The PDK used here is IHP SG13G2 with a modified .lib file: the timing, capacitance and power values were changed, while the .lef, .gds and wire RC files are unchanged. All results below are for the modified .lib, and differ from what the original PDK gives.

**src/rtl/pickup_tracker_pkg.sv**
```systemverilog
// +----------------------------------------------------------------------+
// | pickup_tracker_pkg: map tile codes, pickup points, lookup FSM states |
// | Revision: 1.0                                                        |
// +----------------------------------------------------------------------+
`default_nettype none

package pickup_tracker_pkg;

    localparam logic [3:0] empty_tile  = 4'h0;
    localparam logic [3:0] candy_tile  = 4'h1;
    localparam logic [3:0] cookie_tile = 4'h2;

    localparam int CANDY_POINTS  = 10;
    localparam int COOKIE_POINTS = 50;

    typedef enum logic [1:0] {
        IDLE = 2'd0,
        RD   = 2'd1,
        EAT  = 2'd2
    } pickup_state_t;

endpackage

`default_nettype wire

```
**src/rtl/pickup_tracker_power_timer.sv**
```systemverilog
// +----------------------------------------------------------------------+
// | power_timer: frame-based power-mode countdown with warn/end outputs  |
// | Revision: 1.0                                                        |
// +----------------------------------------------------------------------+
`default_nettype none

module power_timer #(
    parameter int POWER_FRAMES = 360,
    parameter int WARN_FRAMES  = 120
) (
    input  logic vga_pix_clk,
    input  logic rst,
    input  logic clear,
    input  logic reload,
    input  logic frame_stb,
    output logic active,
    output logic warn,
    output logic end_stb
);

    localparam int T_W = $clog2(POWER_FRAMES + 1);

    logic [T_W-1:0] timer_q, timer_d;
    logic           end_stb_q, end_stb_d;

    // Clear beats reload beats countdown; a reload never produces an end pulse.
    always_comb begin
        timer_d   = timer_q;
        end_stb_d = 1'b0;
        if (clear) begin
            timer_d = '0;
        end else if (reload) begin
            timer_d = T_W'(POWER_FRAMES);
        end else if (frame_stb && (timer_q != '0)) begin
            timer_d   = timer_q - T_W'(1);
            end_stb_d = (timer_q == T_W'(1));
        end
    end

    always_ff @(posedge vga_pix_clk) begin
        if (rst) begin
            timer_q   <= '0;
            end_stb_q <= 1'b0;
        end else begin
            timer_q   <= timer_d;
            end_stb_q <= end_stb_d;
        end
    end

    assign active  = (timer_q != '0);
    assign warn    = active && (32'(timer_q) <= WARN_FRAMES);
    assign end_stb = end_stb_q;

endmodule

`default_nettype wire

```
**src/rtl/pickup_tracker.sv**
```systemverilog
// +----------------------------------------------------------------------+
// | pickup_tracker: tile lookup, eat strobes, score, pellets, power mode |
// | Revision: 1.0                                                        |
// +----------------------------------------------------------------------+
`default_nettype none

module pickup_tracker
    import pickup_tracker_pkg::*;
#(
    parameter int MAP_W        = 28,
    parameter int MAP_H        = 31,
    parameter int MAP_RD_LAT   = 1,
    parameter int PELLET_TOTAL = 244,
    parameter int SCORE_W      = 20,
    parameter int POWER_FRAMES = 360,
    parameter int WARN_FRAMES  = 120
) (
    input  logic                              vga_pix_clk,
    input  logic                              rst,
    input  logic                              level_rst,
    input  logic                              frame_stb,
    input  logic                              pos_valid,
    input  logic [$clog2(MAP_W)-1:0]          pos_x,
    input  logic [$clog2(MAP_H)-1:0]          pos_y,
    output logic                              busy,
    output logic [$clog2(MAP_W*MAP_H)-1:0]    map_rd_addr,
    input  logic [3:0]                        map_tile,
    output logic                              map_wr_en,
    output logic [$clog2(MAP_W*MAP_H)-1:0]    map_wr_addr,
    output logic [3:0]                        map_wr_data,
    output logic                              ate_candy_stb,
    output logic                              ate_power_cookie_stb,
    output logic                              level_clear_stb,
    output logic [SCORE_W-1:0]                score,
    output logic [$clog2(PELLET_TOTAL+1)-1:0] pellets_left,
    output logic                              power_active,
    output logic                              power_warn,
    output logic                              power_end_stb
);

    localparam int A_W = $clog2(MAP_W * MAP_H);
    localparam int P_W = $clog2(PELLET_TOTAL + 1);
    localparam int C_W = (MAP_RD_LAT > 1) ? $clog2(MAP_RD_LAT) : 1;
    localparam logic [SCORE_W-1:0] SCORE_MAX = '1;

    pickup_state_t      state_q, state_d;
    logic [A_W-1:0]     addr_q, addr_d;
    logic [C_W-1:0]     rd_cnt_q, rd_cnt_d;
    logic               candy_q, candy_d;
    logic               cookie_q, cookie_d;
    logic               clear_q, clear_d;
    logic               wr_en_q, wr_en_d;
    logic [SCORE_W-1:0] score_q, score_d;
    logic [P_W-1:0]     pellets_q, pellets_d;

    logic               pos_ok;
    logic               is_candy;
    logic               is_cookie;
    logic               reload;
    logic [SCORE_W:0]   points;
    logic [SCORE_W:0]   score_sum;

    assign pos_ok    = (32'(pos_x) < MAP_W) && (32'(pos_y) < MAP_H);
    assign is_candy  = (map_tile == candy_tile);
    assign is_cookie = (map_tile == cookie_tile);
    assign points    = is_cookie ? (SCORE_W+1)'(COOKIE_POINTS) : (SCORE_W+1)'(CANDY_POINTS);
    assign score_sum = {1'b0, score_q} + points;

    always_comb begin
        state_d   = state_q;
        addr_d    = addr_q;
        rd_cnt_d  = rd_cnt_q;
        candy_d   = 1'b0;
        cookie_d  = 1'b0;
        clear_d   = 1'b0;
        wr_en_d   = 1'b0;
        score_d   = score_q;
        pellets_d = pellets_q;
        reload    = 1'b0;

        case (state_q)
            IDLE: begin
                if (pos_valid && pos_ok) begin
                    addr_d   = A_W'(pos_y) * A_W'(MAP_W) + A_W'(pos_x);
                    rd_cnt_d = '0;
                    state_d  = RD;
                end
            end
            RD: begin
                if (rd_cnt_q == C_W'(MAP_RD_LAT - 1)) begin
                    state_d = EAT;
                end else begin
                    rd_cnt_d = rd_cnt_q + C_W'(1);
                end
            end
            EAT: begin
                state_d = IDLE;
                if (is_candy || is_cookie) begin
                    candy_d  = is_candy;
                    cookie_d = is_cookie;
                    reload   = is_cookie;
                    wr_en_d  = 1'b1;
                    score_d  = score_sum[SCORE_W] ? SCORE_MAX : score_sum[SCORE_W-1:0];
                    // Eats after the level is cleared still score but leave the count at zero.
                    if (pellets_q != '0) begin
                        pellets_d = pellets_q - P_W'(1);
                        clear_d   = (pellets_q == P_W'(1));
                    end
                end
            end
            default: state_d = IDLE;
        endcase

        if (level_rst) begin
            state_d   = IDLE;
            candy_d   = 1'b0;
            cookie_d  = 1'b0;
            clear_d   = 1'b0;
            wr_en_d   = 1'b0;
            reload    = 1'b0;
            score_d   = score_q;
            pellets_d = P_W'(PELLET_TOTAL);
        end
    end

    always_ff @(posedge vga_pix_clk) begin
        if (rst) begin
            state_q   <= IDLE;
            addr_q    <= '0;
            rd_cnt_q  <= '0;
            candy_q   <= 1'b0;
            cookie_q  <= 1'b0;
            clear_q   <= 1'b0;
            wr_en_q   <= 1'b0;
            score_q   <= '0;
            pellets_q <= P_W'(PELLET_TOTAL);
        end else begin
            state_q   <= state_d;
            addr_q    <= addr_d;
            rd_cnt_q  <= rd_cnt_d;
            candy_q   <= candy_d;
            cookie_q  <= cookie_d;
            clear_q   <= clear_d;
            wr_en_q   <= wr_en_d;
            score_q   <= score_d;
            pellets_q <= pellets_d;
        end
    end

    power_timer #(
        .POWER_FRAMES (POWER_FRAMES),
        .WARN_FRAMES  (WARN_FRAMES)
    ) u_power_timer (
        .vga_pix_clk (vga_pix_clk),
        .rst         (rst),
        .clear       (level_rst),
        .reload      (reload),
        .frame_stb   (frame_stb),
        .active      (power_active),
        .warn        (power_warn),
        .end_stb     (power_end_stb)
    );

    // addr_q only moves when a new lookup is accepted, so it is still the eaten tile in the write cycle.
    assign busy                 = (state_q != IDLE);
    assign map_rd_addr          = addr_q;
    assign map_wr_addr          = addr_q;
    assign map_wr_en            = wr_en_q;
    assign map_wr_data          = empty_tile;
    assign ate_candy_stb        = candy_q;
    assign ate_power_cookie_stb = cookie_q;
    assign level_clear_stb      = clear_q;
    assign score                = score_q;
    assign pellets_left         = pellets_q;

endmodule

`default_nettype wire

```
**config.mk**
```make
export PLATFORM = ihp-sg13g2
export DESIGN_NAME = pickup_tracker
export DESIGN_NICKNAME = d
export VERILOG_FILES = /design/src/rtl/pickup_tracker_pkg.sv /design/src/rtl/pickup_tracker_power_timer.sv /design/src/rtl/pickup_tracker.sv
export SDC_FILE = /design/constraint.sdc
export NUM_CORES = 1
export LEC_CHECK = 0
export ABC_AREA = 1
export BUFFER_PORTS_ARGS = -buffer_cell sg13g2_buf_4
export CORE_MARGIN = 24
export CORE_UTILIZATION = 33
export DETAILED_ROUTE_END_ITERATION = 7
export LIB_FILES = /design/modified/sg13g2_stdcell_typ_1p20V_25C.lib
export REMOVE_ABC_BUFFERS = 1
export SETUP_SLACK_MARGIN = 0.5
export SYNTH_ARGS = -nofsm -noshare
export SYNTH_HDL_FRONTEND = slang
export SYNTH_SLANG_ARGS = --single-unit
export TNS_END_PERCENT = 5
```
**constraint.sdc**
```tcl
create_clock -name vga_pix_clk -period 1.31 [get_ports vga_pix_clk]
set_clock_uncertainty 0.1 [all_clocks]
set_input_delay 0.262 -clock vga_pix_clk [delete_from_list [all_inputs] [get_ports vga_pix_clk]]
set_output_delay 0.262 -clock vga_pix_clk [all_outputs]
set_load 0.05 [all_outputs]
```
**ihp-sg13g2_excerpts/config.mk**
```make
# Excerpt of ihp-sg13g2/config.mk
# The design's config.mk overrides what is set with ?=.
export DONT_USE_CELLS += \
sg13g2_lgcp_1 \
sg13g2_sighold \
sg13g2_slgcp_1 \
sg13g2_dfrbp_2
export MIN_ROUTING_LAYER    ?= Metal2
export MAX_ROUTING_LAYER    ?= Metal5
```
**ihp-sg13g2_excerpts/tech.lef**
```lef
# Excerpt of ihp-sg13g2/lef/sg13g2_tech.lef
LAYER Metal2
  TYPE ROUTING ;
  DIRECTION VERTICAL ;
  PITCH 0.48 ;
  WIDTH 0.20 ;
END Metal2
LAYER Metal3
  TYPE ROUTING ;
  DIRECTION HORIZONTAL ;
  PITCH 0.42 ;
  WIDTH 0.20 ;
END Metal3
LAYER Metal4
  TYPE ROUTING ;
  DIRECTION VERTICAL ;
  PITCH 0.48 ;
  WIDTH 0.20 ;
END Metal4
LAYER Metal5
  TYPE ROUTING ;
  DIRECTION HORIZONTAL ;
  PITCH 0.42 ;
  WIDTH 0.20 ;
END Metal5
# Excerpt of ihp-sg13g2/lef/sg13g2_stdcell.lef
SITE CoreSite
  CLASS CORE ;
  SIZE 0.48 BY 3.78 ;
END CoreSite
```
**ihp-sg13g2_excerpts/setRC.tcl**
```tcl
# Excerpt of ihp-sg13g2/setRC.tcl
# kohm/um and pF/um, for estimates until the routed wires are extracted.
set_layer_rc -layer Metal2 -resistance 2.53519E-03 -capacitance 1.69121E-04
set_layer_rc -layer Metal3 -resistance 1.54329E-03 -capacitance 1.82832E-04
set_layer_rc -layer Metal4 -resistance 6.31424E-04 -capacitance 1.66454E-04
set_layer_rc -layer Metal5 -resistance 6.84051E-04 -capacitance 8.57431E-05
set_wire_rc -signal -resistance 2.07259E-03 -capacitance 1.73072E-04
set_wire_rc -clock -resistance 2.48603E-03 -capacitance 1.44812E-04
```
**ihp-sg13g2_excerpts/modified/cells.lib**
```liberty
/* modified .lib: these are not the original PDK's values */
/* An excerpt, not the whole library; the values are the modified ones that the flow read. It holds,
   for a selection of cell families, the type with the most total area after synthesis of run 1. It
   also covers part of the worst setup path after layout of run 1. Delay tables are given for some
   arcs of that path, cut to the rows and columns near its slews and loads. The other tables are
   samples, cut to their first index points. Everything else is left out. */
/* /design/modified/sg13g2_stdcell_typ_1p20V_25C.lib (modified) */
library (sg13g2_stdcell_typ_1p20V_25C) {
  delay_model : table_lookup;
  capacitive_load_unit (1,pf);
  leakage_power_unit : "1pW";
  time_unit : "1ns";
  voltage_unit : "1V";
  input_threshold_pct_fall : 50;
  input_threshold_pct_rise : 50;
  nom_voltage : 1.2;
  output_threshold_pct_fall : 50;
  output_threshold_pct_rise : 50;
  slew_lower_threshold_pct_fall : 20;
  slew_lower_threshold_pct_rise : 20;
  slew_upper_threshold_pct_fall : 80;
  slew_upper_threshold_pct_rise : 80;
  power_lut_template (POWER_7x7ds1) {
    variable_1 : input_transition_time;
    variable_2 : total_output_net_capacitance;
  }
  lu_table_template (TIMING_DELAY_7x7ds1) {
    variable_1 : input_net_transition;
    variable_2 : total_output_net_capacitance;
  }
  power_lut_template (passive_POWER_7x1ds1) {
    variable_1 : input_transition_time;
  }
  cell (sg13g2_a21oi_1) {
    area : 9.072;
    cell_leakage_power : 113.332;
    pin (Y) {
      direction : "output";
      function : "!((A1*A2)+B1)";
      max_capacitance : 0.3;
      timing () {
        related_pin : "A1";
        timing_sense : negative_unate;
        timing_type : combinational;
        cell_rise (TIMING_DELAY_7x7ds1) {
          index_1 ("0.0186, 0.0966");
          index_2 ("0.001, 0.0234");
          values ( \
            "0.0304916, 0.116157", \
            "0.0472211, 0.137255" \
          );
        }
      }
      internal_power () {
        related_pin : "B1";
        rise_power (POWER_7x7ds1) {
          index_1 ("0.0186, 0.0966");
          index_2 ("0.001, 0.0234");
          values ( \
            "0.00156539, 0.00187772", \
            "0.0015239, 0.00170401" \
          );
        }
      }
    }
    pin (A1) {
      direction : "input";
      capacitance : 0.0036167;
    }
    pin (A2) {
      direction : "input";
      capacitance : 0.00365939;
    }
    pin (B1) {
      direction : "input";
      capacitance : 0.00345395;
    }
  }
  cell (sg13g2_and2_1) {
    area : 9.072;
    cell_leakage_power : 86.6943;
    pin (X) {
      direction : "output";
      function : "(A*B)";
      max_capacitance : 0.3;
      timing () {
        related_pin : "A";
        timing_sense : positive_unate;
        timing_type : combinational;
        cell_rise (TIMING_DELAY_7x7ds1) {
          index_1 ("0.0186, 0.0966, 0.174");
          index_2 ("0.001, 0.0234");
          values ( \
            "0.0377896, 0.0769967", \
            "0.0561377, 0.0958996", \
            "0.0681783, 0.108411" \
          );
        }
      }
    }
    pin (A) {
      direction : "input";
      capacitance : 0.00213575;
    }
    pin (B) {
      direction : "input";
      capacitance : 0.00213034;
    }
  }
  cell (sg13g2_buf_1) {
    area : 7.2576;
    cell_leakage_power : 75.0156;
    pin (X) {
      direction : "output";
      function : "A";
      max_capacitance : 0.3;
    }
    pin (A) {
      direction : "input";
      capacitance : 0.00208232;
    }
  }
  cell (sg13g2_buf_8) {
    area : 23.5872;
    pin (X) {
      direction : "output";
      function : "A";
      max_capacitance : 2.4;
      timing () {
        related_pin : "A";
        timing_sense : positive_unate;
        timing_type : combinational;
        cell_fall (TIMING_DELAY_7x7ds1) {
          index_1 ("0.0186, 0.0966");
          index_2 ("0.001, 0.1872");
          values ( \
            "0.051063, 0.104153", \
            "0.0811604, 0.13523" \
          );
        }
      }
    }
    pin (A) {
      direction : "input";
      capacitance : 0.00788052;
    }
  }
  cell (sg13g2_dfrbpq_1) {
    area : 48.9888;
    cell_leakage_power : 362.466;
    pin (Q) {
      direction : "output";
      function : "IQ";
      max_capacitance : 0.3;
    }
    pin (CLK) {
      direction : "input";
      capacitance : 0.00243732;
      internal_power () {
        rise_power (passive_POWER_7x1ds1) {
          index_1 ("0.0186, 0.0966");
          values ( \
            "0.00983165, 0.00948784" \
          );
        }
      }
    }
    pin (D) {
      direction : "input";
      capacitance : 0.00124927;
    }
    pin (RESET_B) {
      direction : "input";
      capacitance : 0.00447626;
    }
    ff (IQ,IQN) {
      clear : "RESET_B'";
      clocked_on : "CLK";
      next_state : "D";
    }
  }
  cell (sg13g2_dfrbpq_2) {
    area : 50.8032;
    pin (Q) {
      direction : "output";
      function : "IQ";
      max_capacitance : 0.6;
      timing () {
        related_pin : "CLK";
        timing_sense : non_unate;
        timing_type : rising_edge;
        cell_fall (TIMING_DELAY_7x7ds1) {
          index_1 ("0.0186, 0.0966");
          index_2 ("0.001, 0.0468");
          values ( \
            "0.145113, 0.199377", \
            "0.177805, 0.232006" \
          );
        }
      }
    }
    pin (CLK) {
      direction : "input";
      capacitance : 0.00244557;
    }
    pin (D) {
      direction : "input";
      capacitance : 0.00125249;
    }
    pin (RESET_B) {
      direction : "input";
      capacitance : 0.00451503;
    }
    ff (IQ,IQN) {
      clear : "RESET_B'";
      clocked_on : "CLK";
      next_state : "D";
    }
  }
  cell (sg13g2_inv_1) {
    area : 5.4432;
    cell_leakage_power : 51.6626;
    pin (Y) {
      direction : "output";
      function : "!(A)";
      max_capacitance : 0.3;
    }
    pin (A) {
      direction : "input";
      capacitance : 0.00283878;
    }
  }
  cell (sg13g2_inv_2) {
    area : 7.2576;
    pin (Y) {
      direction : "output";
      function : "!(A)";
      max_capacitance : 0.6;
      timing () {
        related_pin : "A";
        timing_sense : negative_unate;
        timing_type : combinational;
        cell_fall (TIMING_DELAY_7x7ds1) {
          index_1 ("0.0186, 0.0966");
          index_2 ("0.001, 0.0468");
          values ( \
            "0.0147074, 0.0609169", \
            "0.0290854, 0.0996617" \
          );
        }
      }
    }
    pin (A) {
      direction : "input";
      capacitance : 0.00561813;
    }
  }
  cell (sg13g2_nand2_1) {
    area : 7.2576;
    cell_leakage_power : 63.3716;
    pin (Y) {
      direction : "output";
      function : "!(A*B)";
      max_capacitance : 0.3;
      internal_power () {
        related_pin : "B";
        rise_power (POWER_7x7ds1) {
          index_1 ("0.0186, 0.0966, 0.174");
          index_2 ("0.001, 0.0234");
          values ( \
            "0.00184142, 0.0019807", \
            "0.00169741, 0.0018522", \
            "0.00180724, 0.00179398" \
          );
        }
      }
    }
    pin (A) {
      direction : "input";
      capacitance : 0.00297251;
    }
    pin (B) {
      direction : "input";
      capacitance : 0.00306746;
    }
  }
  cell (sg13g2_nand2_2) {
    area : 10.8864;
    pin (Y) {
      direction : "output";
      function : "!(A*B)";
      max_capacitance : 0.6;
      timing () {
        related_pin : "A";
        timing_sense : negative_unate;
        timing_type : combinational;
        cell_fall (TIMING_DELAY_7x7ds1) {
          index_1 ("0.0186, 0.0966, 0.174");
          index_2 ("0.001, 0.0468");
          values ( \
            "0.0174882, 0.0809468", \
            "0.0306584, 0.107028", \
            "0.0380894, 0.129681" \
          );
        }
      }
    }
    pin (A) {
      direction : "input";
      capacitance : 0.00575937;
    }
    pin (B) {
      direction : "input";
      capacitance : 0.00588452;
    }
  }
  cell (sg13g2_nor2_1) {
    area : 7.2576;
    cell_leakage_power : 111.117;
    pin (Y) {
      direction : "output";
      function : "!(A+B)";
      max_capacitance : 0.3;
    }
    pin (A) {
      direction : "input";
      capacitance : 0.0031319;
    }
    pin (B) {
      direction : "input";
      capacitance : 0.00300663;
    }
  }
  cell (sg13g2_nor2_2) {
    area : 10.8864;
    pin (Y) {
      direction : "output";
      function : "!(A+B)";
      max_capacitance : 0.3;
      timing () {
        related_pin : "B";
        timing_sense : negative_unate;
        timing_type : combinational;
        cell_rise (TIMING_DELAY_7x7ds1) {
          index_1 ("0.0186, 0.0966, 0.174");
          index_2 ("0.001, 0.0234, 0.039");
          values ( \
            "0.0220532, 0.0705152, 0.102932", \
            "0.0366253, 0.0946018, 0.127747", \
            "0.0441237, 0.114745, 0.150822" \
          );
        }
      }
    }
    pin (A) {
      direction : "input";
      capacitance : 0.00597742;
    }
    pin (B) {
      direction : "input";
      capacitance : 0.00577245;
    }
  }
  cell (sg13g2_nor3_2) {
    area : 16.3296;
    pin (Y) {
      direction : "output";
      function : "!(A+B+C)";
      max_capacitance : 0.6;
      timing () {
        related_pin : "C";
        timing_sense : negative_unate;
        timing_type : combinational;
        cell_rise (TIMING_DELAY_7x7ds1) {
          index_1 ("0.0186, 0.0966");
          index_2 ("0.001, 0.0468");
          values ( \
            "0.0328715, 0.180003", \
            "0.0493645, 0.200816" \
          );
        }
      }
    }
    pin (A) {
      direction : "input";
      capacitance : 0.00593248;
    }
    pin (B) {
      direction : "input";
      capacitance : 0.00592435;
    }
    pin (C) {
      direction : "input";
      capacitance : 0.00573901;
    }
  }
  cell (sg13g2_o21ai_1) {
    area : 9.072;
    cell_leakage_power : 146.902;
    pin (Y) {
      direction : "output";
      function : "!((A1+A2)*B1)";
      max_capacitance : 0.3;
      timing () {
        related_pin : "A1";
        timing_sense : negative_unate;
        timing_type : combinational;
        cell_rise (TIMING_DELAY_7x7ds1) {
          index_1 ("0.0186, 0.0966");
          index_2 ("0.001, 0.0234");
          values ( \
            "0.0487943, 0.163248", \
            "0.0696043, 0.186903" \
          );
        }
      }
    }
    pin (A1) {
      direction : "input";
      capacitance : 0.00394471;
    }
    pin (A2) {
      direction : "input";
      capacitance : 0.0039085;
    }
    pin (B1) {
      direction : "input";
      capacitance : 0.00375527;
    }
  }
  cell (sg13g2_or2_1) {
    area : 9.072;
    cell_leakage_power : 104.554;
    pin (X) {
      direction : "output";
      function : "(A+B)";
      max_capacitance : 0.3;
      timing () {
        related_pin : "A";
        timing_sense : positive_unate;
        timing_type : combinational;
        cell_rise (TIMING_DELAY_7x7ds1) {
          index_1 ("0.0186, 0.0966");
          index_2 ("0.001, 0.0234, 0.039");
          values ( \
            "0.0586214, 0.127235, 0.172405", \
            "0.0972716, 0.166429, 0.211655" \
          );
        }
      }
    }
    pin (A) {
      direction : "input";
      capacitance : 0.00293781;
    }
    pin (B) {
      direction : "input";
      capacitance : 0.00273357;
    }
  }
  cell (sg13g2_tiehi) {
    area : 7.2576;
    cell_leakage_power : 42.9689;
    pin (L_HI) {
      direction : "output";
      function : "1";
    }
  }
  cell (sg13g2_xnor2_1) {
    area : 14.5152;
    cell_leakage_power : 183.081;
    pin (Y) {
      direction : "output";
      function : "!(A^B)";
      max_capacitance : 0.3;
      timing () {
        related_pin : "A";
        timing_sense : non_unate;
        timing_type : combinational;
        cell_rise (TIMING_DELAY_7x7ds1) {
          index_1 ("0.0186, 0.0966");
          index_2 ("0.001, 0.0234");
          values ( \
            "0.0359014, 0.123034", \
            "0.0540789, 0.144265" \
          );
        }
      }
    }
    pin (A) {
      direction : "input";
      capacitance : 0.00494718;
    }
    pin (B) {
      direction : "input";
      capacitance : 0.00447771;
    }
  }
}
```
(results with the modified .lib)
# Cells and area after synthesis of run 1, for the excerpt's cell types

Cells by type:

| cell type        | count | total area (um2) |
|---|---|---|
| dfrbpq_1         | 54    | 2,645.4 |
| nand2_1          | 81    | 587.9 |
| a21oi_1          | 47    | 426.4 |
| inv_1            | 52    | 283.0 |
| nor2_1           | 35    | 254.0 |
| xnor2_1          | 14    | 203.2 |
| o21ai_1          | 20    | 181.4 |
| buf_1            | 18    | 130.6 |
| and2_1           | 6     | 54.4 |
| nor2_2           | 5     | 54.4 |
| nand2_2          | 3     | 32.7 |
| or2_1            | 2     | 18.1 |
| nor3_2           | 1     | 16.3 |
| inv_2            | 1     | 7.3 |
| tiehi            | 1     | 7.3 |
| other types (12) | 67    | 673.1 |
| total            | 407   | 5,575.7 |

# Cell delays on the worst setup path of the routed design of run 1

Extracted parasitics: loads include the wires, and delays are computed at the effective capacitance, not at the whole load.

Path type: register to output
Clock arrival at the launching flip-flop: 0.1718 ns

Arc by arc:

| cell type | timing arc | edges        | wire delay to the input (ns) | input transition (ns) | fanout | load (pF) | arc delay (ns) |
|---|---|---|---|---|---|---|---|
| dfrbpq_2  | CLK to Q   | rise to fall | 0.0000                       | 0.0330                | 2      | 0.0136    | 0.1660 |
| nor3_2    | B to Y     | fall to rise | 0.0002                       | 0.0296                | 2      | 0.0100    | 0.0770 |
| inv_2     | A to Y     | rise to fall | 0.0001                       | 0.0680                | 1      | 0.0061    | 0.0307 |
| nor3_2    | C to Y     | fall to rise | 0.0000                       | 0.0200                | 2      | 0.0148    | 0.0776 |
| nand2_2   | A to Y     | rise to fall | 0.0002                       | 0.0900                | 2      | 0.0118    | 0.0471 |
| nor2_2    | B to Y     | fall to rise | 0.0002                       | 0.0356                | 3      | 0.0144    | 0.0553 |
| nand2_2   | A to Y     | rise to fall | 0.0002                       | 0.0552                | 2      | 0.0117    | 0.0399 |
| buf_8     | A to X     | fall to fall | 0.0001                       | 0.0335                | 1      | 0.0534    | 0.0714 |

Data arrival time: 0.7387 ns
Data required time: 0.9480 ns
Slack: 0.2093 ns

(results with the modified .lib)
==> out/results.md, run 1 <==
• **outcome** complete, no violations
• **worst reg2reg endpoint** score[18]$_SDFFE_PP0P_
• **dominant cell type by area after synthesis** sg13g2_dfrbpq_1
• **clock buffer count from CTS** 9
• **maximum clock insertion buffer count** 2
• **flop-to-flop setup slack** 0.31 ns
• **type of element capturing the critical path** primary output
• **hold buffer count at CTS** 0
• **maximum operating frequency** 908.5 MHz
• **I/O Buffers** 74
• **max-fanout violation count** 0
• **via count of the routed design** 2817
• **Min-Delay Path Depth** 3
• **data arrival time of the critical path** 0.74 ns
• **CP Max Fanout** 3
• **Clock transition at path regs** 0.04 ns
• **DRC violation total after the first TritonRoute iteration** 151
• **setup slack at placement** 0.04632 ns
• **drt wl/cell** 19.91 um
• **Mean Syn Cell Area** 13.70 um^2
• **Hold EP** map_rd_addr[1]$_SDFFE_PP0P_
• **GRT Total Usage** 0.04761
• **pin count of the biggest net entering global routing** 9
• **WL Metal3** 4832 um
• **root buffer cell** sg13g2_buf_4
• **synthesized area** 5576 um^2
• **slew of the pin with the lowest slew margin** 0.2129 ns
• **Core Region** 16170 um^2
• **final period utilization** 0.8402
• **initial core utilization** 0.3449
• **Maximum Capacitance Violations** 0
• **data required time at the worst endpoint** 0.95 ns
• **Placement Cell Area** 7029 um^2
• **minimum clock period after layout** 1.101 ns
• **cell count after synthesis** 407
• **leak pwr** 425.0 nW
• **power after layout** 3.524 mW
• **CTS H-tree depth** 3
• **# Taps** 0
• **r2r startpoint** score[3]$_SDFFE_PP0P_
• **clock network latency to the later pin of the worst-skew pair** 0.18 ns
• **number of antenna violations at the first check in global routing** 0
• **Layout Cell Area excl Fill** 7552 um^2
• **R2R depth** 10
• **areal power density over the cells** 466.6 nW/um^2
• **final setup slack of the worst path** 0.2093 ns
• **number of clock sinks seen by CTS** 54
• **share of cells above drive strength 1** 0.2255
• **number of search-and-repair iterations in the first detailed-routing pass** 4
• **setup repair after global routing missed its margin** yes
• **Final Hold Fails** 0
• **Synth Warn #** 1
• **Die Outline Area** 31680 um^2
• **Seq/Total Area, Yosys** 0.4745
• **vias in the first global route** 2793
• **Core Rows** 33
• **Die H** 178.0 um
• **startpoint type of the worst setup path** flip-flop
• **Final Routed Wirelength** 11390 um
• **total negative setup slack** 0 ns
• **Seq cells post-synth** 54
• **portion of synthesized cell area occupied by the leading cell type** 0.4745
• **final setup violation count** 0
• **dominant register cell in the synthesized netlist** sg13g2_dfrbpq_1
• **Layout Nets** 591
• **gr ovfl total** 0
• **DRC Markers** 0
• **first-pass GRT wire length** 17210 um
• **growth of design area from synthesis to finish** 35.44%
• **WL Metal2** 6432 um
• **TritonCTS clock tree** built
• **number of vias per cell** 4.925
• **type of the setup path with the least slack** flip-flop to primary output
• **startpoint of the tightest hold check path** pos_x[1]
• **relative slew slack** 0.9151
• **total of fill cells in the finished design** 1030
• **cell types with the largest area share after synthesis** sg13g2_dfrbpq_1 (47%), sg13g2_nand2_1 (11%), sg13g2_a21oi_1 (7.6%), sg13g2_inv_1 (5.1%), sg13g2_nor2_1 (4.6%)
• **count of final max-slew check failures** 0
• **kind of path behind the tightest hold check** primary input to flip-flop
• **count of distinct cell types in the synthesized netlist** 27
• **worst IR drop on VDD** 6440 uV
• **I/O pin total** 79
• **diode insertion count for antenna repair** 0
• **Metal4 wire len** 118 um
• **Die Width** 178.0 um
• **number of antenna-violating nets in the routed design** 0
• **Detailed Place HPWL** 9266 um
• **final RePlAce weighted congestion** 0.5251
==> per-stage QoR <==
| stage | hold WS, ns | instances | util |
|---|---|---|---|
| 6_report | 0.1109 | 572 | 0.4671 |
| 3_3_place_gp | 0.1033 | 533 | 0.4348 |
| 3_5_place_dp | 0.1065 | 533 | 0.4348 |
| 2_1_floorplan | 0.09590 | 444 | - |
| 4_1_cts | 0.09849 | 550 | 0.4499 |
| 5_1_grt | 0.09512 | 572 | 0.4671 |
==> power breakdown <==
| group | internal, mW | switching [mW] |
|---|---|---|
| Combinational | 0.324 | 0.602 |
| Sequential | 2.05 | 0.0416 |
| Clock | 0.189 | 0.312 |
==> critical path, stage by stage (launching register included) <==
cell and delay, ns:
sg13g2_dfrbpq_2 0.17, sg13g2_nor3_2 0.08, sg13g2_inv_2 0.03, sg13g2_nor3_2 0.08, sg13g2_nand2_2 0.05, sg13g2_nor2_2 0.06, sg13g2_nand2_2 0.04, sg13g2_buf_8 0.07
==> metal layers <==
| metal | track usage | share of wire |
|---|---|---|
| Metal2 | 0.1187 | 0.56 |
| Metal3 | 0.07621 | 0.42 |
| Metal4 | 0 | 0.010 |
| Metal5 | 0 | 0.00018 |
==> repair_timing <==
action | CTS | global route
pin swaps | 4 | 12
resized for setup | 9 | 28
setup endpoints to repair | 98 | 104
setup buffers | 6 | 22
==> cell families after synthesis <==
group / synth area share
flops: 0.4745
buf+inv: 0.07712
simple gates: 0.2873
compound gates: 0.1090
other cells: 0.002603
xor+xnor: 0.04946
==> layout by cell type, fill, tap and decap left out, types with 6 or more instances in the layout <==
master and count:
sg13g2_o21ai_1 20, sg13g2_dfrbpq_2 8, sg13g2_nand3_1 22, sg13g2_a21oi_1 47
sg13g2_buf_4 80, sg13g2_nor3_1 6, sg13g2_nor2_1 31, sg13g2_nand2_1 73
sg13g2_buf_8 6, sg13g2_nor2_2 9, sg13g2_nand2_2 11, sg13g2_buf_1 39
sg13g2_nand2b_1 10, sg13g2_dfrbpq_1 46, sg13g2_tiehi 54, sg13g2_xnor2_1 14
sg13g2_inv_1 48
==> cells in the mapped netlist (6+ instances only) <==
cell type / number
sg13g2_inv_1: 52
sg13g2_dfrbpq_1: 54
sg13g2_a21oi_1: 47
sg13g2_nand3_1: 22
sg13g2_xnor2_1: 14
sg13g2_buf_1: 18
sg13g2_nand2b_1: 10
sg13g2_nor3_1: 8
sg13g2_nor2_1: 35
sg13g2_and2_1: 6
sg13g2_nand2_1: 81
sg13g2_o21ai_1: 20
==> cell type report <==
class                           count  area, um^2  area share
Inverter                           53       301.2     0.03988
Timing Repair Buffer              117        1464      0.1939
Multi-Input combinational cell    279        2556      0.3385
Clock buffer                       11       148.8     0.01970
Tie cell                           58       420.9     0.05574
Sequential cell                    54        2660      0.3522
==> state kept, by name (all words and copies together) (netlist names) <==
register	flops
u_power_timer.timer_q	9
pellets_left	8
u_power_timer.end_stb	1
ate_power_cookie_stb	1
state_q	2
map_rd_addr	10
map_wr_en	1
score	20
ate_candy_stb	1
level_clear_stb	1
==> worst max-delay path by stage <==
stage / to / from / slack [ns]
floorplan: map_rd_addr[8]$_SDFFE_PP0P_ / pos_y[0] / 0.09
global placement: score[18]$_SDFFE_PP0P_ / map_tile[2] / 0.05
detailed placement: score[18]$_SDFFE_PP0P_ / map_tile[2] / 0.05
CTS: power_active / u_power_timer.timer_q[1]$_SDFFE_PP0P_ / 0.19
global route: power_active / u_power_timer.timer_q[0]$_SDFFE_PP0P_ / 0.14
finish: power_active / u_power_timer.timer_q[0]$_SDFFE_PP0P_ / 0.21
Note: power is estimated with default switching activity, not from simulation.
==> inputs of run 2 (changes only) <==
ABC_AREA = 0   (was 1)
clock period = 1.05 ns   (was 1.31 ns; I/O delays follow)
(results with the modified .lib)
==> run 2 against run 1 <==
The flow now finishes with violations (negative setup slack). Hold slack lost 0.074 ns. Non-clock buffer count rose by 44. Critical path depth decreased by 1. Utilization up 8.7 points. Largest cell class is now non-clock buffers. Via count up 4.1%. Setup slack worse by 0.39 ns.
==> out/results.md, run 2 <==
• **Seq/Total Area, Yosys** 0.4833, +0.008823
• **post-layout utilization of the core** 0.5546, +0.08750
• **Final Routed Wirelength** 12900 um, +13%
• **cell types with the largest area share after synthesis** sg13g2_dfrbpq_1 (48%), sg13g2_a21oi_1 (6.3%), sg13g2_o21ai_1 (4.3%), sg13g2_nand2_1 (4.2%), sg13g2_nor2_1 (4.2%)
• **setup repair after global routing missed its margin** yes
• **Seq cells post-synth** 54, unchanged
• **total area of multi-input combinational cells** 2732 um^2, +6.9%
• **GRT Total Usage** 0.05666, +0.009053
• **Core Region** 16050 um^2, -0.74%
• **# Taps** 0, unchanged
• **outcome** complete, but fails checks
• **diode insertion count for antenna repair** 0, unchanged
• **CTS H-tree depth** 3, unchanged
• **most numerous cell types in the synthesized netlist** sg13g2_dfrbpq_1 (54), sg13g2_a21oi_1 (38), sg13g2_nand2_1 (32), sg13g2_nor2_1 (32), sg13g2_buf_1 (30)
• **Maximum Capacitance Violations** 0, unchanged
• **top library cells by usage in the layout, fill and taps aside** sg13g2_buf_8 (62), sg13g2_tiehi (54), sg13g2_buf_1 (45)
• **Mean Syn Cell Area** 15.21 um^2, +11%
• **portion of synthesized cell area occupied by the leading cell type** 0.4833, +0.008823
• **I/O Buffers** 74, unchanged
• **I/O pin total** 79, unchanged
• **slew of the pin with the lowest slew margin** 0.2109 ns, -0.002027 ns
• **Min-Delay Path Depth** 2, -1
• **number of antenna-violating nets in the routed design** 0, unchanged
• **number of search-and-repair iterations in the first detailed-routing pass** 4, unchanged
• **pin count of the biggest net entering global routing** 9, unchanged
• **type of element capturing the critical path** primary output
• **Hold EP** ate_candy_stb$_SDFF_PP0_
• **Final Hold Fails** 0, unchanged
• **cell count after synthesis** 360, -12%
• **max-fanout violation count** 0, unchanged
• **minimum clock period after layout** 1.227 ns
• **maximum operating frequency** 815.0 MHz
• **Placement Cell Area** 7401 um^2, +5.3%
• **drt wl/cell** 23.11 um, +16%
• **internal portion of total power** 3.891 mW, +52%
• **Core Rows** 33, unchanged
• **clock buffer count from CTS** 9, unchanged
• **dominant cell type by area after synthesis** sg13g2_dfrbpq_1
• **leak pwr** 400.0 nW, -5.9%
• **part of the total power dissipated in sequential elements** 0.476, -0.119
• **Net Sw Power** 1.888 mW, +98%
• **WL Metal2** 7613 um, +18%
• **Die Width** 176.8 um, -0.67%
• **via count of the routed design** 2933, +4.1%
• **flop-to-flop setup slack** -0.17 ns, -0.48 ns
• **Detailed Place HPWL** 9931 um, +7.2%
• **worst IR drop on VDD** 8318 uV, +29%
• **vias in the first global route** 3067, +9.8%
• **R2R depth** 9, -1
• **Layout Cell Area excl Fill** 8900 um^2, +18%
• **kind of path behind the tightest hold check** primary input to flip-flop
• **final setup violation count** 13, +13
• **TritonCTS clock tree** built
• **Die Outline Area** 31260 um^2, -1.3%
• **Layout Nets** 577, -2.4%
• **most common cell after layout, fill and taps aside** sg13g2_buf_8
• **first-pass GRT wire length** 19920 um, +16%
• **hold buffer count at CTS** 0, unchanged
• **Synth Warn #** 1, unchanged
• **startpoint type of the worst setup path** flip-flop
• **power after layout** 5.780 mW, +64%
• **DRC violation total after the first TritonRoute iteration** 189, +25%
• **DRC Markers** 0, unchanged
• **WL Metal3** 5068 um, +4.9%
• **gr ovfl total** 0, unchanged
• **maximum clock insertion buffer count** 2, unchanged
• **Metal4 wire len** 215 um, +82%
• **final setup slack of the worst path** -0.1771 ns, -0.3864 ns
• **synthesized area** 5474 um^2, -1.8%
• **data required time at the worst endpoint** 0.74 ns, -0.21 ns
• **number of vias per cell** 5.256, +6.7%
• **CP Max Fanout** 3, unchanged
• **total of fill cells in the finished design** 854, -17%
• **share of cells above drive strength 1** 0.3763, +0.1508
• **number of placed cells counting well taps** 541, +1.5%
• **violations in the final reports** negative setup slack
• **setup slack at placement** -0.1890 ns, -0.2353 ns
• **clock network fraction of total power** 0.118, -0.024
• **data arrival time of the critical path** 0.92 ns, +0.18 ns
• **most repeated cell in the gate-level netlist after synthesis** sg13g2_dfrbpq_1
• **relative slew slack** 0.9159, about the same
• **dominant register cell in the synthesized netlist** sg13g2_dfrbpq_1
• **growth of design area from synthesis to finish** 62.58%
• **Clock transition at path regs** 0.04 ns, about the same
• **type of the setup path with the least slack** flip-flop to primary output
• **number of flip-flops in the largest register** 20, unchanged
• **clock network latency to the later pin of the worst-skew pair** 0.19 ns, about the same
• **areal power density over the cells** 649.5 nW/um^2, +39%
• **worst reg2reg endpoint** u_power_timer.timer_q[3]$_SDFFE_PP0P_
• **final period utilization** 1.169
• **Logic pwr share** 0.407, +0.144
• **r2r startpoint** u_power_timer.timer_q[1]$_SDFFE_PP0P_
• **root buffer cell** sg13g2_buf_4
• **flip-flop and latch area** 2714 um^2, +2.0%
• **number of clock sinks seen by CTS** 54, unchanged
• **final non-filler cell total** 558, -2.4%
• **final RePlAce weighted congestion** 0.5251, unchanged
• **count of final max-slew check failures** 0, unchanged
• **Sw Ratio** 0.3267, +0.05548
• **number of antenna violations at the first check in global routing** 0, unchanged
• **count of distinct cell types in the synthesized netlist** 28, +3.7%
• **initial core utilization** 0.3411, -0.003758
• **Die H** 176.8 um, -0.67%
• **startpoint of the tightest hold check path** map_tile[0]
run 2: cell type report:
type,count,share of cell area
flip-flops and latches,54,0.3050
inverters,16,0.01019
clock buffers,11,0.01672
repair buffers,161,0.3138
tie cells,58,0.04730
multi-input cells,258,0.3070
run 2: worst max-delay path by stage:
stage / endpoint / slack, ns / start / depth (start not counted)
floorplan: score[12]$_SDFFE_PP0P_ / -0.28 / score[7]$_SDFFE_PP0P_ / 7
global placement: pellets_left[6]$_SDFFE_PP1P_ / -0.19 / map_tile[2] / 9
detailed placement: score[11]$_SDFFE_PP0P_ / -0.19 / map_tile[2] / 10
CTS: power_active / -0.18 / u_power_timer.timer_q[1]$_SDFFE_PP0P_ / 6
global route: power_warn / -0.25 / u_power_timer.timer_q[1]$_SDFFE_PP0P_ / 6
finish: power_warn / -0.18 / u_power_timer.timer_q[1]$_SDFFE_PP0P_ / 6
run 2: power by group through the flow:
stage                     clock [mW]  sequential [mW]  combinational (mW)
after floorplan                    0             2.86                1.06
after global placement             0             2.75                1.81
after detailed placement           0             2.75                1.83
after CTS                      0.700             2.75                2.20
after global routing           0.781             2.76                2.55
final                          0.680             2.75                2.35
run 2: cell families after synthesis:
| family | after synthesis | synth area share |
|---|---|---|
| buffers and inverters | 46 | 0.05569 |
| XOR/XNOR | 21 | 0.05569 |
| flip-flops | 54 | 0.4833 |
| AND/OR/NAND/NOR | 157 | 0.2569 |
| AO/OA/AOI/OAI | 76 | 0.1326 |
| multiplexers | 4 | 0.01326 |
| other | 2 | 0.002652 |
run 2: per-stage QoR:
| stage | hold WS, ns | setup TNS, ns |
|---|---|---|
| after floorplan | 0.1157 | -3.313 |
| after global placement | 0.1308 | -3.588 |
| after detailed placement | 0.1351 | -4.032 |
| after CTS | 0.03237 | -1.206 |
| after global routing | 0.01151 | -2.607 |
| final | 0.03741 | -1.389 |
run 2: layer usage:
| layer | vias to the layer above | GRT usage | share of wire |
|---|---|---|---|
| Metal5 | - | 0 | 0 |
| Metal2 | 1288 | 0.1529 | 0.59 |
| Metal3 | 52 | 0.08183 | 0.39 |
| Metal4 | 0 | 0 | 0.017 |
| Metal1 | 1593 | - | - |
run 2: timing repair:
| item | in CTS | in global routing |
|---|---|---|
| setup buffers | 4 | 2 |
| endpoints found under the hold margin | 0 | 0 |
| setup endpoints to repair | 110 | 110 |
| gates resized for setup | 170 | 29 |
| gates cloned | 0 | 0 |
| pin swaps | 55 | 40 |
run 2: critical path: stages, from the launching register on:
cell and delay [ns]:
sg13g2_dfrbpq_1 0.16, sg13g2_or3_1 0.16, sg13g2_or4_1 0.17, sg13g2_buf_2 0.07, sg13g2_nor2_2 0.05, sg13g2_nor2_1 0.04, sg13g2_buf_8 0.07
==> inputs of run 3 (changes only) <==
CORE_ASPECT_RATIO = 1.5   (was not set)
TNS_END_PERCENT = not set   (was 5)
(results with the modified .lib)
==> run 3 against run 2 <==
Setup slack better by 0.020 ns. Critical path depth up 2. Sequential cell count unchanged. The flow still finishes with violations (negative setup slack). Critical endpoint is now u_power_timer.timer_q[3]$_SDFFE_PP0P_. Highest routed layer is now Metal5. Power up 5.5%. Sequential share of layout area down 2.6 points. Fmax up 1.6%. Final area up 9.4%. Clock power up 35%. First-iteration DRC count up 9.5%.
==> out/results.md, run 3 (synthesis results as in run 2) <==
• **Net Sw Power** 1.959 mW, +3.8%
• **clock network fraction of total power** 0.151, +0.033
• **internal portion of total power** 4.139 mW, +6.4%
• **Detailed Place HPWL** 10130 um, +2.0%
• **final setup slack of the worst path** -0.1572 ns, +0.01985 ns
• **part of the total power dissipated in sequential elements** 0.454, -0.022
• **number of search-and-repair iterations in the first detailed-routing pass** 4, unchanged
• **Maximum Capacitance Violations** 0, unchanged
• **number of flip-flops in the largest register** 20, unchanged
• **sequence of cells on the critical path** or3_1, or4_1, buf_1, o21ai_1, buf_1, or3_1, xor2_1, a21oi_1
• **total of fill cells in the finished design** 835, -2.2%
• **initial core utilization** 0.3360, -0.005129
• **final period utilization** 1.150, -0.01890
• **root buffer cell** sg13g2_buf_8
• **I/O pin total** 79, unchanged
• **outcome** complete, but fails checks
• **slowest CP cell** sg13g2_or4_1
• **worst hold-check slack** 0.07143 ns, +0.03402 ns
• **maximum cell stage delay along the critical path** 0.18 ns, about the same
• **worst IR drop on VDD** 19740 uV, +140%
• **Core Rows** 41, +24%
• **type of the setup path with the least slack** flip-flop to flip-flop
• **final RePlAce weighted congestion** 0.5393, +2.7%
• **relative slew slack** 0.9188, +0.002910
• **type of element capturing the critical path** flip-flop
• **most common cell after layout, fill and taps aside** sg13g2_buf_1
• **Sw Ratio** 0.3213, -0.005422
• **worst reg2reg endpoint** u_power_timer.timer_q[3]$_SDFFE_PP0P_
• **gr ovfl total** 0, unchanged
• **total negative setup slack** -2.166 ns, -0.7762 ns
• **data required time at the worst endpoint** 0.99 ns, +0.25 ns
• **startpoint of the tightest hold check path** rst
• **data arrival time of the critical path** 1.14 ns, +0.22 ns
• **number of clock sinks seen by CTS** 54, unchanged
• **vias in the first global route** 3077, +0.33%
• **r2r startpoint** u_power_timer.timer_q[1]$_SDFFE_PP0P_
• **flop-to-flop setup slack** -0.16 ns, about the same
• **via count of the routed design** 3181, +8.5%
• **TritonCTS clock tree** built
• **growth of design area from synthesis to finish** 77.89%
• **share of cells above drive strength 1** 0.3785, +0.002168
• **first-pass GRT wire length** 20880 um, +4.8%
• **number of antenna violations at the first check in global routing** 0, unchanged
• **Core Region** 16290 um^2, +1.5%
• **clock buffer count from CTS** 9, unchanged
• **areal power density over the cells** 626.3 nW/um^2, -3.6%
• **Final Routed Wirelength** 13950 um, +8.1%
• **Layout Nets** 624, +8.1%
• **kind of path behind the tightest hold check** primary input to flip-flop
• **Min-Delay Path Depth** 2, unchanged
• **setup repair after global routing missed its margin** yes
• **setup slack at placement** -0.2118 ns, -0.02283 ns
• **Clock transition at path regs** 0.02 ns, -0.02 ns
• **number of vias per cell** 5.258, about the same
• **flip-flop and latch area** 2722 um^2, +0.27%
• **diode insertion count for antenna repair** 0, unchanged
• **maximum clock insertion buffer count** 2, unchanged
• **leak pwr** 383.1 nW, -4.2%
• **max-fanout violation count** 0, unchanged
• **Hold EP** score[1]$_SDFFE_PP0P_
• **R2R depth** 8, -1
• **count of final max-slew check failures** 0, unchanged
• **DRC Markers** 0, unchanged
• **CP Max Fanout** 3, unchanged
• **DRC violation total after the first TritonRoute iteration** 207, +9.5%
• **top library cells by usage in the layout, fill and taps aside** sg13g2_buf_1 (87), sg13g2_buf_8 (80), sg13g2_tiehi (54)
• **Die H** 205.7 um, +16%
• **Logic pwr share** 0.396, -0.011
• **drt wl/cell** 23.05 um, -0.27%
• **clock network latency to the later pin of the worst-skew pair** 0.14 ns, -0.05 ns
• **maximum operating frequency** 828.4 MHz, +1.6%
• **final setup violation count** 34, +21
• **violations in the final reports** negative setup slack
• **CP Depth** 8, +2
• **hold buffer count at CTS** 0, unchanged
• **startpoint type of the worst setup path** flip-flop
• **post-layout utilization of the core** 0.5977, +0.04312
• **# Taps** 0, unchanged
• **total area of multi-input combinational cells** 2794 um^2, +2.3%
• **number of antenna-violating nets in the routed design** 0, unchanged
• **Final Hold Fails** 0, unchanged
• **slew of the pin with the lowest slew margin** 0.2036 ns, -0.007295 ns
• **minimum clock period after layout** 1.207 ns, -0.01985 ns
• **Die Width** 153.2 um, -13%
• **I/O Buffers** 74, unchanged
• **CTS H-tree depth** 3, unchanged
• **number of buffer and inverter stages on the critical path** 2, unchanged
• **CP top delay family** simple AND/OR/NAND/NOR gates
• **Die Outline Area** 31510 um^2, +0.81%
• **GRT Total Usage** 0.05920, +0.002542
• **pin count of the biggest net entering global routing** 9, unchanged
[run 3: routing by layer]
metal,wire [um],vias up,part of all wire,global-route usage
Metal5,8,-,0.00057,0
Metal3,5054,83,0.36,0.07923
Metal1,-,1699,-,-
Metal4,468,2,0.034,0.0001452
Metal2,8414,1397,0.60,0.1685
[run 3: how the worst max path moves through the flow]
stage | from | slack [ns] | to
after floorplan | score[7]$_SDFFE_PP0P_ | -0.28 | score[12]$_SDFFE_PP0P_
after detailed placement | map_tile[2] | -0.21 | pellets_left[6]$_SDFFE_PP1P_
final | u_power_timer.timer_q[1]$_SDFFE_PP0P_ | -0.16 | u_power_timer.timer_q[3]$_SDFFE_PP0P_
after CTS | u_power_timer.timer_q[1]$_SDFFE_PP0P_ | -0.15 | power_active
after global placement | map_tile[2] | -0.22 | pellets_left[6]$_SDFFE_PP1P_
after global routing | u_power_timer.timer_q[1]$_SDFFE_PP0P_ | -0.21 | power_warn
[run 3: final cells by class]
| type | instances | area share |
|---|---|---|
| clock buffers | 11 | 0.02366 |
| inverters | 16 | 0.009316 |
| multi-input cells | 258 | 0.2869 |
| flip-flops and latches | 54 | 0.2795 |
| tie cells | 58 | 0.04323 |
| repair buffers | 208 | 0.3574 |
[run 3: timing repair]
item / in CTS / in global routing
cloned: 0 / 0
endpoints found under the setup margin: 110 / 110
setup buffers: 41 / 22
pin swaps: 48 / 28
gates resized for setup: 191 / 41
hold endpoints to repair: 0 / 0
[run 3: power by group through the flow]
stage	Sequential, mW	Clock (mW)	Combinational [mW]
detailed placement	2.76	0	1.79
floorplan	2.86	0	1.06
CTS	2.77	0.949	2.11
global placement	2.75	0	1.77
global route	2.78	1.04	2.58
finish	2.77	0.918	2.41
[run 3: through the flow]
step / cells / total power [mW] / area [um^2]
3_5_place_dp: 531 / 4.554 / 7334
4_1_cts: 583 / 5.822 / 9246
5_1_grt: 605 / 6.403 / 9738
3_3_place_gp: 531 / 4.522 / 7334
2_1_floorplan: 386 / 3.924 / 5663
6_report: 605 / 6.099 / 9738
